File: config.mk
export PLATFORM = asap7
export DESIGN_NAME = row_selector
export DESIGN_NICKNAME = d
export VERILOG_FILES = /design/src/rtl/rom_pkg.sv /design/src/rtl/nit_sampler.sv /design/src/rtl/row_selector.sv
export SDC_FILE = /design/constraint.sdc
export NUM_CORES = 1
export LEC_CHECK = 0
export BUFFER_PORTS_ARGS = -buffer_cell BUFx2_ASAP7_75t_R
export CORE_ASPECT_RATIO = 0.6
export CORE_MARGIN = 3
export CORE_UTILIZATION = 40
export CORNER = WC
export CTS_CLUSTER_DIAMETER = 10
export DETAILED_ROUTE_END_ITERATION = 12
export PLACE_DENSITY_LB_ADDON = 0.08
export REMOVE_ABC_BUFFERS = 1
export SLEW_MARGIN = 20
export SYNTH_ARGS = -nofsm -noshare
export SYNTH_HDL_FRONTEND = slang
export SYNTH_SLANG_ARGS = --single-unit
File: constraint.sdc
# times in ps, capacitances in fF
create_clock -name clk -period 550 [get_ports clk]
set_input_delay 110 -clock clk [delete_from_list [all_inputs] [get_ports clk]]
set_output_delay 110 -clock clk [all_outputs]
set_load 5 [all_outputs]
File: src/rtl/rom_pkg.sv
// Shared types for the cartridge scan path: scan FSM states and colour codes.
// Also used by the downstream row decoder and the motion controller.
package rom_pkg;

  typedef enum logic [1:0] {
    IDLE   = 2'd0,
    SETTLE = 2'd1,
    SAMPLE = 2'd2,
    DONE   = 2'd3
  } state_t;

  typedef logic [1:0] color_t;

  localparam color_t RED    = 2'd0;
  localparam color_t GREEN  = 2'd1;
  localparam color_t BLUE   = 2'd2;
  localparam color_t YELLOW = 2'd3;

  function automatic int max_int(input int a, input int b);
    return (a > b) ? a : b;
  endfunction

endpackage

File: src/rtl/nit_sampler.sv
// Per-nit colour sampler: keeps the first sample and flags any later disagreement.
// Outputs already reflect the sample presented in the current strobe cycle.
module nit_sampler
  import rom_pkg::*;
(
  input  logic   clk,
  input  logic   reset,
  input  logic   clear,
  input  logic   strobe,
  input  color_t colorCode,
  output color_t value,
  output logic   mismatch
);

  logic   have;
  color_t first_q;
  logic   mism_q;

  always_ff @(posedge clk) begin
    if (!reset || clear) begin
      have    <= 1'b0;
      first_q <= RED;
      mism_q  <= 1'b0;
    end else if (strobe) begin
      if (!have) begin
        have    <= 1'b1;
        first_q <= colorCode;
      end else if (colorCode != first_q) begin
        mism_q  <= 1'b1;
      end
    end
  end

  // Bypass so the last sample of a nit is visible in the cycle it arrives.
  assign value    = have ? first_q : colorCode;
  assign mismatch = mism_q | (strobe & have & (colorCode != first_q));

endmodule

File: src/rtl/row_selector.sv
// Scan responder: walks the colour sensor mux over every nit column of a row,
// settles, samples, checks, and hands the assembled row back with a done pulse.
module row_selector
  import rom_pkg::*;
#(
  parameter  int COLUMNS       = 8,
  parameter  int SETTLE_CYCLES = 256,
  parameter  int SAMPLES       = 4,
  localparam int CW            = $clog2(COLUMNS)
) (
  input  logic                 clk,
  input  logic                 reset,
  input  logic                 startSelector,
  input  logic [1:0]           colorCode,
  output logic [CW-1:0]        columnSelect,
  output logic                 sensorEnable,
  output logic [2*COLUMNS-1:0] rowData,
  output logic [COLUMNS-1:0]   rowError,
  output logic                 rowValid,
  output logic                 selectorComplete
);

  localparam int CNTW = $clog2(max_int(SETTLE_CYCLES, SAMPLES) + 1);

  state_t               state;
  logic [CNTW-1:0]      cnt;
  logic [2*COLUMNS-1:0] scratch_row, next_row;
  logic [COLUMNS-1:0]   scratch_err, next_err;
  logic                 strobe, clear, last_sample, last_column;
  color_t               nit_value;
  logic                 nit_mismatch;

  assign strobe      = (state == SAMPLE);
  assign last_sample = strobe && (cnt == CNTW'(SAMPLES - 1));
  assign last_column = (columnSelect == CW'(COLUMNS - 1));
  // Sampler is held clear while idle and wiped as each nit finishes.
  assign clear       = (state == IDLE) || last_sample;

  nit_sampler u_sampler (
    .clk       (clk),
    .reset     (reset),
    .clear     (clear),
    .strobe    (strobe),
    .colorCode (colorCode),
    .value     (nit_value),
    .mismatch  (nit_mismatch)
  );

  always_comb begin
    next_row = scratch_row;
    next_err = scratch_err;
    next_row[{columnSelect, 1'b0} +: 2] = nit_value;
    next_err[columnSelect]              = nit_mismatch;
  end

  always_ff @(posedge clk) begin
    if (!reset) begin
      state            <= IDLE;
      cnt              <= '0;
      columnSelect     <= '0;
      sensorEnable     <= 1'b0;
      scratch_row      <= '0;
      scratch_err      <= '0;
      rowData          <= '0;
      rowError         <= '0;
      rowValid         <= 1'b0;
      selectorComplete <= 1'b0;
    end else begin
      rowValid         <= 1'b0;
      selectorComplete <= 1'b0;
      case (state)
        IDLE: begin
          if (startSelector) begin
            state        <= SETTLE;
            cnt          <= '0;
            columnSelect <= '0;
            sensorEnable <= 1'b1;
            scratch_row  <= '0;
            scratch_err  <= '0;
          end
        end
        SETTLE: begin
          if (cnt == CNTW'(SETTLE_CYCLES - 1)) begin
            state <= SAMPLE;
            cnt   <= '0;
          end else begin
            cnt <= cnt + 1'b1;
          end
        end
        SAMPLE: begin
          if (last_sample) begin
            cnt         <= '0;
            scratch_row <= next_row;
            scratch_err <= next_err;
            if (last_column) begin
              // Publish the row on the same edge that raises the done pulse.
              state            <= DONE;
              columnSelect     <= '0;
              sensorEnable     <= 1'b0;
              rowData          <= next_row;
              rowError         <= next_err;
              rowValid         <= 1'b1;
              selectorComplete <= 1'b1;
            end else begin
              state        <= SETTLE;
              columnSelect <= columnSelect + 1'b1;
            end
          end else begin
            cnt <= cnt + 1'b1;
          end
        end
        DONE:    state <= IDLE;
        default: state <= IDLE;
      endcase
    end
  end

endmodule

==> flow_metrics.tcl <==
set metrics [dict create \
    outcome "complete, no violations" \
    fin_crit_ps 489.8 \
    io_buffers 34 \
    slowest_delay_ps 87 \
    setup_viol 0 \
    antenna_cells_inserted 0 \
    initial_core_util 0.4275 \
    wl_m2_um 454 \
    drcViolationCount 0 \
    drtPass1Iterations 3 \
    cpMaxStageDelayCell "DFFHQNx1" \
    core_area_um2 108.2 \
    synth_cell_type_count 31 \
    vias_per_cell 7.127 \
    clock_latency_ps 91 \
    grt_overflow_total 0 \
    finalCritPeriodShare 0.8906 \
    nFillCells 543 \
    crit_fanout 18 \
    drive_gt1_frac 0.3361 \
    nNetsFinal 367 \
    path_cells "BUFx2 > INVx1 > BUFx2" \
    grt_pass1_wl_mm 1.443 \
    share_seq_of_total_power 0.526 \
    io_pins 35 \
    irDropWorstVdd_uv 1512 \
    pre_cts_slack_ps 92.15 \
    wl_um 935 \
    sw_frac_of_total 0.2120 \
    fp.dieH_um 14.33 \
    yosysSeqAreaShare 0.4096 \
    worstPathRequired_ps 440 \
    drt.antenna.violating_nets 0 \
    worstReg2RegStart "cnt[7]" \
    wl_m4_um 90 \
    crit_start "columnSelect[2]" \
    ys_ff_latch 65 \
    final_max_slew_viol_count 0 \
    rows 29 \
    cts_resized 0 \
    cts.sinks 65 \
    grt_max_degree 34 \
    design_area_um2 47.79 \
    grt_util_m3 0.06324 \
    cts.clk_slew.worst_paths_ps 32 \
    synthesis.area_um2 46.28 \
    cts_made_buffers 9 \
    grtUsageTotal 0.03988 \
    crit_arrival_ps 380 \
    setup_slack_ps 60.16 \
    worst_pin_slew_ps 163.7 \
    place_area_um2 45.81 \
    yosysWarnings 1 \
    ctsHtreeMaxLevel 3 \
    drtIter0Drc 101 \
    cp-end-kind "primary output" \
    die_w_um 19.89 \
    power_frac_comb 0.049 \
    areaGrowthSynthToFinish_pct 3.276 \
    m2_usage 0.1021 \
    power_density_mw_per_mm2 4441 \
    root_buffer "BUFx4" \
    p_sw_uw 45.01 \
    hp-class "input port to register" \
    die_area_um2 285.0 \
    syn_area_per_cell_um2 0.1241 \
    slew_headroom 0.4883 \
    clock_power_share 0.425 \
    wl_per_cell_um 2.205 \
    top_usage_layer "M2" \
    crit_top_cell "BUFx2" \
    vias 3022 \
    start_kind "register" \
    path_class "register to primary output" \
    rsz0062_at_grt "no" \
    dp_hpwl_um 686.5 \
    p_total_uw 212.3 \
    power_leakage_uw 0.6277 \
    syn_inst 373 \
    routabilityCongestion 0.5233 \
    grt_pass1_vias 2695 \
    hold_viol 0 \
    cts_tree "built" \
    fmaxAchievable_mhz 2042 \
    cts_buffer_depth 2 \
    grtUsagem4 0.02073 \
    dr_wl_m3_um 366 \
    p_int_uw 166.6 \
    hold_buffers 0 \
    hold_start "startSelector" \
    fin_skew_ps 6.483 \
    tns_ps 0 \
    cts_setup_buffers 0 \
    drv_cap 0 \
]
cell usage after synthesis:
cell       n  share of area
DFFHQNx1  65           0.41
INVx1     58          0.055
BUFx2     47          0.074
AO32x1    22          0.055
OA211x2   22          0.055
AO21x1    21          0.040
AND2x2    18          0.034
NOR2x1    13          0.025
OR3x1     12          0.023
AND3x1    11          0.021
BUFx3     11          0.021
OA21x2    10          0.022
OR5x1     10          0.025
OAI21x1    7          0.018
NAND2x1    6          0.011
AND4x1     5          0.011
AND5x1     5          0.013
BUFx6f     5          0.016
OR4x1      5          0.011
XOR2x2     4          0.014
NOR2x2     3         0.0095
OR2x2      3         0.0057
AND4x2     2         0.0050
AND5x2     1         0.0063
AOI211x1   1         0.0038
BUFx8      1         0.0038
INVx2      1         0.0013
INVx3      1         0.0016
NAND3x1    1         0.0035
NOR3x1     1         0.0035
OR2x6      1         0.0038
per-stage QoR:
| step | util | cells | hold WS [ps] |
|---|---|---|---|
| after floorplan | - | 309 | 92.52 |
| after global placement | 0.4232 | 409 | 98.03 |
| after detailed placement | 0.4232 | 409 | 97.56 |
| after CTS | 0.4415 | 424 | 92.27 |
| after global routing | 0.4415 | 424 | 93.43 |
| final | 0.4415 | 424 | 95.18 |
cell families (layout without fill, tap and decap cells):
group,count (synthesis),in the layout,synth area share
xor+xnor,4,4,0.01386
simple gates,97,97,0.2105
compound gates,83,83,0.1941
buf+inv,124,117,0.1720
flops,65,65,0.4096
area by class of cell:
| type | count | area (um^2) | area share |
|---|---|---|---|
| well taps | 58 | 1.691 | 0.03539 |
| inverters | 60 | 2.668 | 0.05583 |
| clock buffers | 15 | 1.983 | 0.04149 |
| flip-flops and latches | 65 | 18.95 | 0.3966 |
| repair buffers | 42 | 3.135 | 0.06559 |
| multi-input cells | 184 | 19.36 | 0.4051 |
cells in the final DEF (no fill, tap or decap), types with 10 or more instances in the layout:
cell and n:
BUFx2 42, AO32x1 22, OR3x1 12, AND3x1 11, OA211x2 22, AND2x2 18, AO21x1 21, DFFHQNx1 65
NOR2x1 13, OR5x1 10, OA21x2 10, INVx1 58
metal layers:
layer / vias to the layer above / part of all wire
M7: - / 0
M6: 0 / 0
M5: 0 / 0.025
M4: 25 / 0.096
M3: 153 / 0.39
M2: 1622 / 0.49
M1: 1222 / -
worst paths after layout:
kind                       to  slack, ps  cells past startpoint
min reg2reg  u_sampler.mism_q         97                      2
min                    cnt[1]         95                      4
max reg2reg       rowError[6]         91                      5
max           columnSelect[2]         60                      3
worst max-delay path: cells and delay by family (launching register included):
kind	cells	cell delay [ps]
flops	1	87
buf+inv	3	201
state kept, by name, indices dropped and copies added (netlist names):
signal	flops
rowData	16
scratch_row	14
cnt	9
rowError	8
scratch_err	7
columnSelect	3
state	2
u_sampler.first_q	2
selectorComplete	1
sensorEnable	1
u_sampler.have	1
u_sampler.mism_q	1
power by group through the flow:
| stage | Clock, uW | Sequential (uW) | Combinational [uW] |
|---|---|---|---|
| final | 90.2 | 112 | 10.4 |
| after global routing | 95.1 | 112 | 10.9 |
| after detailed placement | 0 | 116 | 10.4 |
| after floorplan | 0 | 116 | 6.79 |
| after global placement | 0 | 116 | 10.4 |
| after CTS | 91.8 | 112 | 10.4 |
No activity file was read; power rests on OpenSTA's default activity.
